## config.mk

```make
export PLATFORM = asap7
export DESIGN_NAME = control_unit
export DESIGN_NICKNAME = d
export VERILOG_FILES = /design/src/rtl/control_unit.sv
export SDC_FILE = /design/constraint.sdc
export NUM_CORES = 1
export LEC_CHECK = 0
export ABC_AREA = 1
export BUFFER_PORTS_ARGS = -buffer_cell BUFx2_ASAP7_75t_R
export CAP_MARGIN = 10
export CELL_PAD_IN_SITES_DETAIL_PLACEMENT = 0
export CELL_PAD_IN_SITES_GLOBAL_PLACEMENT = 1
export CORE_MARGIN = 2.5
export CORE_UTILIZATION = 41
export CORNER = BC
export CTS_BUF_LIST = BUFx8_ASAP7_75t_R
export DETAILED_ROUTE_END_ITERATION = 12
export GPL_ROUTABILITY_DRIVEN = 0
export PLACE_DENSITY = 0.8
export SLEW_MARGIN = 10
export SYNTH_ARGS = -nofsm -noshare
export SYNTH_HDL_FRONTEND = slang
export SYNTH_SLANG_ARGS = --single-unit
```

## constraint.sdc

```tcl
# times in ps, capacitances in fF
create_clock -name clk -period 200 [get_ports clk]
set_input_delay 40 -clock clk [delete_from_list [all_inputs] [get_ports clk]]
set_output_delay 40 -clock clk [all_outputs]
set_load 3 [all_outputs]
```

## src/rtl/control_unit.sv

```systemverilog
// RV32 integer main decoder: opcode/funct3/funct7 -> registered datapath controls.
// All outputs are registered, so a decode appears one clock after its inputs are sampled.
module control_unit (
    input  logic       clk,
    input  logic       rst_n,
    input  logic [6:0] opcode,
    input  logic [2:0] funct3,
    input  logic [6:0] funct7,
    output logic       reg_write,
    output logic       alu_src,
    output logic [2:0] alu_ctrl,
    output logic       mem_read,
    output logic       mem_write,
    output logic       mem_to_reg,
    output logic       branch,
    output logic       branch_ne,
    output logic       illegal
);

    typedef enum logic [6:0] {
        OP_R      = 7'b0110011,
        OP_I      = 7'b0010011,
        OP_LOAD   = 7'b0000011,
        OP_STORE  = 7'b0100011,
        OP_BRANCH = 7'b1100011
    } opcode_e;

    typedef enum logic [2:0] {
        ALU_ADD = 3'b000,
        ALU_SUB = 3'b001,
        ALU_AND = 3'b010,
        ALU_OR  = 3'b011,
        ALU_XOR = 3'b100,
        ALU_SLL = 3'b101,
        ALU_SRL = 3'b110,
        ALU_SLT = 3'b111
    } alu_e;

    logic       w_reg_write;
    logic       w_alu_src;
    alu_e       w_alu_ctrl;
    logic       w_mem_read;
    logic       w_mem_write;
    logic       w_mem_to_reg;
    logic       w_branch;
    logic       w_branch_ne;
    logic       w_illegal;

    logic       r_reg_write;
    logic       r_alu_src;
    logic [2:0] r_alu_ctrl;
    logic       r_mem_read;
    logic       r_mem_write;
    logic       r_mem_to_reg;
    logic       r_branch;
    logic       r_branch_ne;
    logic       r_illegal;

    always_comb begin
        w_reg_write  = 1'b0;
        w_alu_src    = 1'b0;
        w_alu_ctrl   = ALU_ADD;
        w_mem_read   = 1'b0;
        w_mem_write  = 1'b0;
        w_mem_to_reg = 1'b0;
        w_branch     = 1'b0;
        w_branch_ne  = 1'b0;
        w_illegal    = 1'b0;

        case (opcode)
            OP_R: begin
                w_reg_write = 1'b1;
                case ({funct7, funct3})
                    {7'b0000000, 3'b000}: w_alu_ctrl = ALU_ADD;
                    {7'b0100000, 3'b000}: w_alu_ctrl = ALU_SUB;
                    {7'b0000000, 3'b111}: w_alu_ctrl = ALU_AND;
                    {7'b0000000, 3'b110}: w_alu_ctrl = ALU_OR;
                    {7'b0000000, 3'b100}: w_alu_ctrl = ALU_XOR;
                    {7'b0000000, 3'b001}: w_alu_ctrl = ALU_SLL;
                    {7'b0000000, 3'b101}: w_alu_ctrl = ALU_SRL;
                    {7'b0000000, 3'b010}: w_alu_ctrl = ALU_SLT;
                    default:              w_illegal  = 1'b1;
                endcase
            end
            OP_I: begin
                w_reg_write = 1'b1;
                w_alu_src   = 1'b1;
                case (funct3)
                    3'b000:  w_alu_ctrl = ALU_ADD;
                    3'b111:  w_alu_ctrl = ALU_AND;
                    3'b110:  w_alu_ctrl = ALU_OR;
                    3'b100:  w_alu_ctrl = ALU_XOR;
                    3'b010:  w_alu_ctrl = ALU_SLT;
                    3'b001: begin
                        w_alu_ctrl = ALU_SLL;
                        w_illegal  = (funct7 != 7'b0000000);
                    end
                    3'b101: begin
                        w_alu_ctrl = ALU_SRL;
                        w_illegal  = (funct7 != 7'b0000000);
                    end
                    default: w_illegal = 1'b1;
                endcase
            end
            OP_LOAD: begin
                w_reg_write  = 1'b1;
                w_alu_src    = 1'b1;
                w_mem_read   = 1'b1;
                w_mem_to_reg = 1'b1;
                w_illegal    = (funct3 != 3'b010);
            end
            OP_STORE: begin
                w_alu_src   = 1'b1;
                w_mem_write = 1'b1;
                w_illegal   = (funct3 != 3'b010);
            end
            OP_BRANCH: begin
                w_alu_ctrl  = ALU_SUB;
                w_branch    = 1'b1;
                w_branch_ne = (funct3 == 3'b001);
                w_illegal   = (funct3[2:1] != 2'b00);
            end
            default: w_illegal = 1'b1;
        endcase

        // Each opcode arm sets its controls before validating funct fields;
        // an illegal decode wipes them so only the flag survives.
        if (w_illegal) begin
            w_reg_write  = 1'b0;
            w_alu_src    = 1'b0;
            w_alu_ctrl   = ALU_ADD;
            w_mem_read   = 1'b0;
            w_mem_write  = 1'b0;
            w_mem_to_reg = 1'b0;
            w_branch     = 1'b0;
            w_branch_ne  = 1'b0;
        end
    end

    always_ff @(posedge clk or negedge rst_n) begin
        if (!rst_n) begin
            r_reg_write  <= 1'b0;
            r_alu_src    <= 1'b0;
            r_alu_ctrl   <= '0;
            r_mem_read   <= 1'b0;
            r_mem_write  <= 1'b0;
            r_mem_to_reg <= 1'b0;
            r_branch     <= 1'b0;
            r_branch_ne  <= 1'b0;
            r_illegal    <= 1'b0;
        end else begin
            r_reg_write  <= w_reg_write;
            r_alu_src    <= w_alu_src;
            r_alu_ctrl   <= w_alu_ctrl;
            r_mem_read   <= w_mem_read;
            r_mem_write  <= w_mem_write;
            r_mem_to_reg <= w_mem_to_reg;
            r_branch     <= w_branch;
            r_branch_ne  <= w_branch_ne;
            r_illegal    <= w_illegal;
        end
    end

    assign reg_write  = r_reg_write;
    assign alu_src    = r_alu_src;
    assign alu_ctrl   = r_alu_ctrl;
    assign mem_read   = r_mem_read;
    assign mem_write  = r_mem_write;
    assign mem_to_reg = r_mem_to_reg;
    assign branch     = r_branch;
    assign branch_ne  = r_branch_ne;
    assign illegal    = r_illegal;

endmodule

```

==> qor.csv, run 1 <==
stage,metric,value,unit
outcome,run status,"finished, final reports clean",
clock_tree,CTS H-Tree Depth,1,
power_and_ir_drop,Worst VDD drop,7.13,mV
power_and_ir_drop,Tot Pwr,0.203,mW
route,vias post-DR,828,
grt,GR Layer Usage M3,4.60,%
route,initial DRC count,7,
flow_run,Max Cap Violations,0,
route,routed len/inst,1.26,um
floorplanning,die width,10.6,um
power_and_ir_drop,P_leak,8.85,nW
worst_setup_path,capturing element type of the critical path,flip-flop,
synthesis,largest cells by area after synthesis,"DFFASRHQNx1, NOR2x2, NAND3x1, NAND2x1, NOR2x1",
synthesis,Avg Inst Size Synth,0.131,um^2
synthesis,top-area cell type share of the netlist area,29.5,%
clock_tree,TritonCTS clock tree,done,
synthesis,asr flop ratio synth,100,%
route,final wirelength,226,um
worst_setup_path,Critical Path RT,217,ps
grt,global route hottest layer,M2,
placement,detailed placer's ending HPWL,224,um
layout,# diodes,0,
grt,GRT Overall Usage,2.69,%
sta,Final Max Slew Viols,0,
worst_setup_path,crit path launch,opcode[4],
sta,RSZ-0062 raised after global routing,no,
synthesis,most frequent cell after synthesis,INVx1,
grt,largest net degree at the start of global routing,11,
sta,Slew @ Worst Pin,40.2,ps
synthesis,leading cell types by count after synthesis,"INVx1, DFFASRHQNx1, NAND2x1, NOR2x1, NOR2x2",
sta,setup TNS,0,ps
synthesis,"area leader, netlist",DFFASRHQNx1,
layout,Largest register FFs,3,
layout,area added between synthesis and finish,33.0,%
floorplanning,initial core utilization,42.8,%
clock_tree,cells resized by post-CTS repair,0,
grt,vias in the first global route,874,
power_and_ir_drop,power density over the cells,11900,mW/mm^2
worst_setup_path,Setup crit start kind,input pin,
route,vias per cell,4.63,
synthesis,Mapped Cells,98,
floorplanning,FP Rows,20,
floorplanning,Die ar.,112,um^2
sta,count of final hold-check violations,0,
placement,buffers added on ports,29,
synthesis,Ys Warns,1,
clock_tree,setup bufs post-CTS,0,
worst_setup_path,Critical Path Fanout Max,5,
sta,crit path time final,156,ps
sta,Slew HR,87.4,%
clock_tree,# hold bufs at CTS,0,
worst_setup_path,critical path capture point,alu_src,
route,Detail Route Antenna Nets,0,
synthesis,"Distinct cells, synth",27,
clock_tree,"Reg clk slew, reported paths",8,ps
floorplanning,I/O pin total,30,
sta,Final period util,78.2,%
worst_setup_path,crit path kind,input pin to flip-flop,
sta,fmax,6.39,GHz
layout,# fillers,168,
grt,Global Route M2 Usage,4.94,%
route,DR DRC count,0,
floorplanning,core box area,30.0,um^2
synthesis,Post-Synthesis Cell Area,12.9,um^2
layout,share of layout cells above drive strength 1,42.4,%
worst_hold_path,type of the worst min-delay path,input pin to async pin,
layout,final net count,159,
worst_setup_path,CP Data Arrival Time,174,ps
clock_tree,Clock Path Buffers,2,
clock_tree,CTS Buf Count,3,
grt,gr ovfl total,0,
layout,register area,3.79,um^2
clock_tree,clk root buf,BUFx8,
synthesis,post-synthesis sequential area ratio,29.5,%
route,Pre-Repair DR Iteration Count,2,
clock_tree,clock sink total,10,
layout,footprint of the multi-input gates,7.67,um^2
synthesis,prevailing post-synth register cell,DFFASRHQNx1,
grt,first-pass GRT wire length,383,um
grt,GR Layer Usage M4,2.51,%
sta,final setup vio count,0,
synthesis,Yosys reg bits,10,
floorplanning,DIE HEIGHT,10.6,um
power breakdown:
group | internal, mW | leakage, nW | switching, mW | total [mW]
registers | 0.0436 | 1.02 | 0.0000655 | 0.0437
clock network | 0.0898 | 0.609 | 0.0260 | 0.116
logic | 0.0155 | 7.22 | 0.0278 | 0.0433
through the flow:
stage                     cell area (um^2)  util [%]  hold slack (ps)  cells  setup slack [ps]
after detailed placement              16.4      54.6             45.0    175              10.5
after CTS                             17.1      56.9             7.86    179              43.3
after global routing                  17.1      56.9             8.28    179              36.8
after global placement                16.4      54.6             45.0    175              11.7
after floorplan                       13.3         -             23.1    107              33.6
final                                 17.1      56.9             7.88    179              43.5
cells in the final DEF (no fill, tap or decap):
cell type / n
BUFx2: 29
INVx1: 15
NOR2x1: 10
NAND2x1: 10
DFFASRHQNx1: 10
TIEHIx1: 10
NOR2x2: 8
NAND3x1: 6
AOI21x1: 5
OAI21x1: 5
AND3x1: 4
BUFx8: 4
INVx2: 3
NOR3x1: 3
NAND2x2: 2
AND2x2: 2
OA21x2: 2
OR3x1: 1
OR2x2: 1
INVx4: 1
INVx3: 1
INVx8: 1
NOR3x2: 1
NAND3x2: 1
AO21x1: 1
OA211x2: 1
XOR2x2: 1
BUFx3: 1
layer usage:
metal / wire length [um] / share of wire, %
M2: 83 / 37
M3: 91 / 40
M4: 36 / 16
M5: 14 / 6.2
M6: 0 / 0
M7: 0 / 0
worst min-delay path by stage:
stage               start     endpoint  slack, ps  depth (start not counted)
finish              rst_n       branch          8                          1
global placement    rst_n    branch_ne         45                          1
floorplan           rst_n  alu_ctrl[0]         23                          0
detailed placement  rst_n       branch         45                          1
CTS                 rst_n       branch          8                          1
global route        rst_n       branch          8                          1
cells by family (layout without fill, tap and decap cells):
family / count (synthesis) / count (layout) / synth area share (%)
AO/OA/AOI/OAI: 14 / 14 / 12.2
XOR/XNOR: 1 / 1 / 1.25
buffers and inverters: 23 / 55 / 10.5
flip-flops: 10 / 10 / 29.5
other: 1 / 10 / 0.340
AND/OR/NAND/NOR: 49 / 49 / 46.1
final cells by class:
class | count | share of cell area (%)
Tap cell | 40 | 6.82
Timing Repair Buffer | 30 | 12.9
Sequential cell | 10 | 22.2
Clock buffer | 4 | 4.09
Multi-Input combinational cell | 64 | 44.8
Tie cell | 10 | 2.56
Inverter | 21 | 6.65
critical path, cell delays in order:
cell and delay (ps):
BUFx2 20, INVx4 13, NOR2x2 13, NAND3x1 22, NOR2x2 9, AOI21x1 22
NAND2x2 18, AOI21x1 12
Note: power is estimated with default switching activity, not from simulation.
==> run 2, diff against run 1 <==
--- a/config.mk
+++ b/config.mk
@@ -11,12 +11,12 @@
 export CELL_PAD_IN_SITES_DETAIL_PLACEMENT = 0
 export CELL_PAD_IN_SITES_GLOBAL_PLACEMENT = 1
 export CORE_MARGIN = 2.5
-export CORE_UTILIZATION = 41
+export CORE_UTILIZATION = 37
 export CORNER = BC
 export CTS_BUF_LIST = BUFx8_ASAP7_75t_R
 export DETAILED_ROUTE_END_ITERATION = 12
 export GPL_ROUTABILITY_DRIVEN = 0
-export PLACE_DENSITY = 0.8
+export PLACE_DENSITY = 0.76
 export SLEW_MARGIN = 10
 export SYNTH_ARGS = -nofsm -noshare
 export SYNTH_HDL_FRONTEND = slang
==> constraint.sdc (replaced) <==
# times in ps, capacitances in fF
create_clock -name clk -period 128 [get_ports clk]
set_input_delay 25.6 -clock clk [delete_from_list [all_inputs] [get_ports clk]]
set_output_delay 25.6 -clock clk [all_outputs]
set_load 3 [all_outputs]
==> run 2 against run 1 <==
Critical path depth up 2. Largest cell class unchanged. Critical path type unchanged. Sequential share of layout area shrank 3.4 points. Non-clock buffer count grew 24. Core utilization up 4.3 points. Flip-flop and latch count is the same. Global-route usage hardly changed. Count of clock-buffer cells in the layout unchanged. Final cell count up 15%. The run now ends with negative setup slack unresolved.
==> qor.csv, run 2 (synthesized netlist as in run 1, its figures left out) <==
stage,metric,value,unit,change
placement,buffers added on ports,29,,unchanged
worst_setup_path,Critical Path RT,146,ps,-72 ps
power_and_ir_drop,P_leak,12.3,nW,+39%
sta,Slew HR,89.5,%,+2.1 points
sta,crit path time final,132,ps,
layout,Largest register FFs,3,,unchanged
clock_tree,TritonCTS clock tree,done,,
placement,placed insts,196,,+12%
worst_setup_path,critical-path cell list,BUFx12f > INVx4 > NAND2x2 > NOR2x2 > OAI21x1 > NAND2x1 > NAND2x1 > NOR2x2 > NAND2x2 > AOI21x1,,
grt,first-pass GRT wire length,432,um,+13%
route,DR WL M4,28,um,-22%
route,final wirelength,250,um,+11%
clock_tree,CTS Buf Count,3,,unchanged
worst_setup_path,crit path kind,input pin to flip-flop,,
clock_tree,Clock Path Buffers,2,,unchanged
layout,most frequent cells in the layout,"BUFx3, BUFx2, INVx1",,
route,Pre-Repair DR Iteration Count,2,,unchanged
sta,fmax,7.56,GHz,
clock_tree,CTS H-Tree Depth,1,,unchanged
route,vias post-DR,939,,+13%
grt,vias in the first global route,978,,+12%
placement,detailed placer's ending HPWL,238,um,+6.2%
route,initial DRC count,2,,-5
sta,count of final hold-check violations,0,,unchanged
layout,"most common cell after layout, fill and taps aside",BUFx3,,
worst_setup_path,capturing element type of the critical path,flip-flop,,
floorplanning,I/O pin total,30,,unchanged
grt,largest net degree at the start of global routing,11,,unchanged
sta,Final period util,103,%,
floorplanning,die width,10.9,um,+2.8%
clock_tree,"Reg clk slew, reported paths",8,ps,about the same
layout,share of layout cells above drive strength 1,53.4,%,+11 points
grt,gr ovfl total,0,,unchanged
layout,# diodes,0,,unchanged
power_and_ir_drop,power density over the cells,17000,mW/mm^2,+43%
worst_setup_path,CP Data Arrival Time,150,ps,-24 ps
worst_setup_path,max incr delay on CP,18,ps,-4 ps
floorplanning,FP Rows,21,,+5.0%
route,Detail Route Antenna Nets,0,,unchanged
power_and_ir_drop,Worst VDD drop,12.9,mV,+82%
layout,Final Instance Area,20.3,um^2,+18%
floorplanning,Die ar.,119,um^2,+5.6%
route,vias per cell,4.58,,-0.98%
sta,Final Worst Setup Slack,-4.34,ps,-47.9 ps
worst_setup_path,Setup crit start kind,input pin,,
clock_tree,clock sink total,10,,unchanged
outcome,violated checks,negative setup slack,,
sta,final setup vio count,4,,+4
sta,Final Max Slew Viols,0,,unchanged
outcome,run status,"finished, violations left",,
layout,post-layout util,61.2,%,+4.3 points
route,M2 wire length,100,um,+20%
sta,setup TNS,-14.4,ps,-14.4 ps
clock_tree,clk root buf,BUFx8,,
worst_setup_path,CP max stage cell,NOR2x2,,
floorplanning,DIE HEIGHT,10.9,um,+2.8%
placement,DP Worst Slack,-45.6,ps,-56.1 ps
grt,GRT Overall Usage,2.71,%,+0.022 points
route,routed len/inst,1.22,um,-3.4%
layout,area added between synthesis and finish,57.5,%,
worst_setup_path,Critical Path Fanout Max,5,,unchanged
sta,Slew @ Worst Pin,33.6,ps,-6.59 ps
route,DR DRC count,0,,unchanged
route,M3 wire length,108,um,+19%
layout,final net count,183,,+15%
sta,RSZ-0062 raised after global routing,yes,,
worst_hold_path,type of the worst min-delay path,input pin to async pin,,
floorplanning,initial core utilization,38.9,%,-3.9 points
layout,"non-filler cells, final",205,,+15%
placement,placed cell areas,18.3,um^2,+12%
floorplanning,core box area,33.1,um^2,+10%
flow_run,Max Cap Violations,0,,unchanged
## run 2: repair_timing
action,CTS,global route
endpoints found under the hold margin,10,0
hold buffers,1,0
pin swaps,13,5
gates resized for setup,20,0
setup buffers,3,1
cloned,0,0
endpoints found under the setup margin,8,9
## run 2: final timing paths
| kind | from | to | slack, ps | cells after the start |
|---|---|---|---|---|
| worst max-delay path | opcode[2] | alu_src | -4 | 10 |
| worst min-delay path | rst_n | alu_ctrl[2] | 5 | 2 |
| max in group asynchronous | rst_n | reg_write | 114 | 2 |
| min in group clk | funct7[5] | alu_ctrl[0] | 26 | 4 |
## run 2: critical path: cells and delay by family
family                 cells  cell delay [ps]
AOI/OAI and AO/OA          2               29
buffers and inverters      2               15
and+or+nand+nor            6               77
## run 2: area by class of cell
cell class / count / area, um^2
multi-input combinational: 64 / 8.03
sequential: 10 / 3.79
tie: 10 / 0.437
timing repair buffer: 54 / 4.86
tap: 42 / 1.22
fill: 185 / 12.8
inverter: 21 / 1.21
clock buffer: 4 / 0.700
## run 2: routing by layer
metal	up-vias	global-route usage, %	share of wire, %
M1	417	-	-
M2	469	5.44	40
M3	39	4.92	43
M4	14	1.53	11
M5	0	1.42	4.8
M6	0	0	0
M7	-	0	0
## run 2: power breakdown
| part | switching, mW | internal (mW) | total (mW) |
|---|---|---|---|
| clock network | 0.0422 | 0.140 | 0.183 |
| logic | 0.0499 | 0.0437 | 0.0936 |
| registers | 0.0000923 | 0.0681 | 0.0682 |
## run 2: metrics by stage
step / hold slack, ps / power [mW]
final: 4.89 / 0.344
after global routing: 5.27 / 0.356
after CTS: 5.42 / 0.347
after detailed placement: 30.5 / 0.153
after global placement: 30.6 / 0.152
after floorplan: 8.70 / 0.116
==> run 3, diff against run 2 <==
--- a/config.mk
+++ b/config.mk
@@ -16,7 +16,8 @@
 export CTS_BUF_LIST = BUFx8_ASAP7_75t_R
 export DETAILED_ROUTE_END_ITERATION = 12
 export GPL_ROUTABILITY_DRIVEN = 0
-export PLACE_DENSITY = 0.76
+export PLACE_DENSITY_LB_ADDON = 0.1
+export SETUP_SLACK_MARGIN = 40.0
 export SLEW_MARGIN = 10
 export SYNTH_ARGS = -nofsm -noshare
 export SYNTH_HDL_FRONTEND = slang
==> run 3 against run 2 <==
Routed wire length decreased by 0.40%. The flow still finishes with violations (negative setup slack). Die area unchanged. Maximum frequency increased by 0.39%. Core utilization increased by 2.1 points. Largest cell class unchanged. First-iteration DRC count increased to 4.5 times the previous value. Non-clock buffer count unchanged. Worst hold slack got worse by 0.10 ps. Design area increased by 3.4%. Combinational power increased by 3.1%. Via count decreased by 0.21%. Count of clock-buffer cells in the layout unchanged.
==> qor.csv, run 3 (synthesized netlist as in run 1, its figures left out) <==
stage,metric,value,unit,change
sta,Final Max Slew Viols,0,,unchanged
floorplanning,initial core utilization,38.9,%,unchanged
worst_setup_path,Critical Path RT,146,ps,about the same
layout,share of layout cells above drive strength 1,55.8,%,+2.5 points
grt,gr ovfl total,0,,unchanged
worst_setup_path,capturing element type of the critical path,flip-flop,,
clock_tree,CTS H-Tree Depth,1,,unchanged
route,vias post-DR,937,,-0.21%
clock_tree,clock sink total,10,,unchanged
placement,detailed placer's ending HPWL,242,um,+1.5%
route,DR DRC count,0,,unchanged
worst_setup_path,max incr delay on CP,18,ps,about the same
floorplanning,core box area,33.1,um^2,unchanged
floorplanning,DIE HEIGHT,10.9,um,unchanged
power_and_ir_drop,power density over the cells,16600,mW/mm^2,-2.2%
power_and_ir_drop,Worst VDD drop,13.9,mV,+7.6%
worst_setup_path,Critical Path Fanout Max,5,,unchanged
outcome,run status,"finished, violations left",,
clock_tree,Clock Path Buffers,2,,unchanged
route,Pre-Repair DR Iteration Count,2,,unchanged
grt,first-pass GRT wire length,429,um,-0.69%
sta,crit path time final,132,ps,-0.508 ps
sta,Slew @ Worst Pin,35.2,ps,+1.61 ps
sta,hold_ws,4.78,ps,-0.101 ps
route,Detail Route Antenna Nets,0,,unchanged
layout,"most common cell after layout, fill and taps aside",BUFx3,,
sta,Final Worst Setup Slack,-3.83,ps,+0.508 ps
worst_setup_path,CP Data Arrival Time,150,ps,about the same
clock_tree,TritonCTS clock tree,done,,
layout,final net count,183,,unchanged
route,vias per cell,4.57,,-0.21%
layout,# diodes,0,,unchanged
layout,area added between synthesis and finish,62.8,%,
sta,fmax,7.59,GHz,+0.39%
layout,Largest register FFs,3,,unchanged
layout,"non-filler cells, final",205,,unchanged
route,M3 wire length,109,um,+0.93%
layout,# fillers,194,,+4.9%
worst_setup_path,Setup crit start kind,input pin,,
route,final wirelength,249,um,-0.40%
route,M2 wire length,85,um,-15%
route,DR WL M4,30,um,+7.1%
worst_setup_path,crit path kind,input pin to flip-flop,,
floorplanning,I/O pin total,30,,unchanged
grt,largest net degree at the start of global routing,11,,unchanged
floorplanning,Die ar.,119,um^2,unchanged
power_and_ir_drop,P_leak,13.4,nW,+8.6%
worst_setup_path,CP max stage cell,NOR2x2,,
clock_tree,clk root buf,BUFx8,,
clock_tree,CTS Buf Count,3,,unchanged
sta,final setup vio count,4,,unchanged
route,routed len/inst,1.21,um,-0.40%
floorplanning,die width,10.9,um,unchanged
grt,vias in the first global route,971,,-0.72%
sta,Slew HR,89.0,%,-0.50 points
grt,GRT Overall Usage,2.77,%,+0.063 points
flow_run,Max Cap Violations,0,,unchanged
sta,Final period util,103,%,-0.40 points
placement,buffers added on ports,29,,unchanged
layout,footprint of the multi-input gates,8.22,um^2,+2.4%
outcome,violated checks,negative setup slack,,
placement,placed insts,196,,unchanged
layout,most frequent cells in the layout,"BUFx3, INVx1, BUFx2",,
layout,register area,3.79,um^2,unchanged
floorplanning,FP Rows,21,,unchanged
sta,RSZ-0062 raised after global routing,yes,,
power_and_ir_drop,Tot Pwr,0.348,mW,+1.1%
worst_setup_path,critical-path cell list,BUFx12f > INVx5 > NAND2x2 > NOR2x2 > OAI21x1 > NAND2x1 > NAND2x1 > NOR2x2 > BUFx6f > NAND3x2 > NOR2x1,,
route,initial DRC count,9,,+7
sta,count of final hold-check violations,0,,unchanged
worst_hold_path,type of the worst min-delay path,input pin to async pin,,
clock_tree,"Reg clk slew, reported paths",8,ps,about the same
-- run 3: changes by cell type in the layout (fill, tap and decap cells not counted), moves of 2 or more --
cell,previous run,this run
BUFx2,23,12
BUFx3,27,33
BUFx6f,2,7
INVx1,15,13
INVx2,1,3
-- run 3: timing repair --
item	in CTS	in global routing
gates resized for setup	35	4
setup buffers	4	0
hold buffers	1	0
pin swaps	19	3
hold endpoints to repair	10	0
endpoints found under the setup margin	21	21
-- run 3: how the worst max path moves through the flow --
| stage | from | endpoint | depth (start not counted) |
|---|---|---|---|
| CTS | opcode[3] | alu_ctrl[1] | 9 |
| detailed placement | opcode[2] | alu_ctrl[0] | 9 |
| floorplan | opcode[5] | alu_ctrl[0] | 8 |
| global route | opcode[2] | alu_ctrl[2] | 11 |
| global placement | opcode[2] | alu_src | 9 |
| finish | opcode[3] | alu_ctrl[2] | 11 |
-- run 3: final cells by class --
class,count,share of cell area (%)
multi-input cells,64,39.3
repair buffers,54,25.3
flip-flops and latches,10,18.1
inverters,21,5.99
well taps,42,5.85
clock buffers,4,3.34
tie cells,10,2.09
-- run 3: where the power goes --
part	switching, mW	internal, mW
Sequential	0.0000968	0.0681
Combinational	0.0511	0.0454
Clock	0.0430	0.140
Total	0.0942	0.254
-- run 3: metal layers --
layer | track usage (%) | share of wire (%)
M2 | 4.86 | 34
M3 | 4.92 | 44
M4 | 1.69 | 12
M5 | 2.30 | 8.8
M6 | 0 | 0
M7 | 0 | 0
-- run 3: metrics by stage --
stage / TNS, ps / utilization, % / setup WS, ps / instance area (um^2)
after global routing: -37.9 / 63.3 / -8.70 / 20.9
after CTS: -9.24 / 63.1 / -3.37 / 20.8
final: -12.8 / 63.3 / -3.83 / 20.9
after floorplan: -139 / - / -21.1 / 13.6
after detailed placement: -349 / 55.5 / -45.2 / 18.3
after global placement: -330 / 55.5 / -42.1 / 18.3
-- run 3: critical path: cells and delay by family --
family / cells / cell delay [ps]
compound gates: 1 / 15
buf+inv: 3 / 31
simple gates: 7 / 75
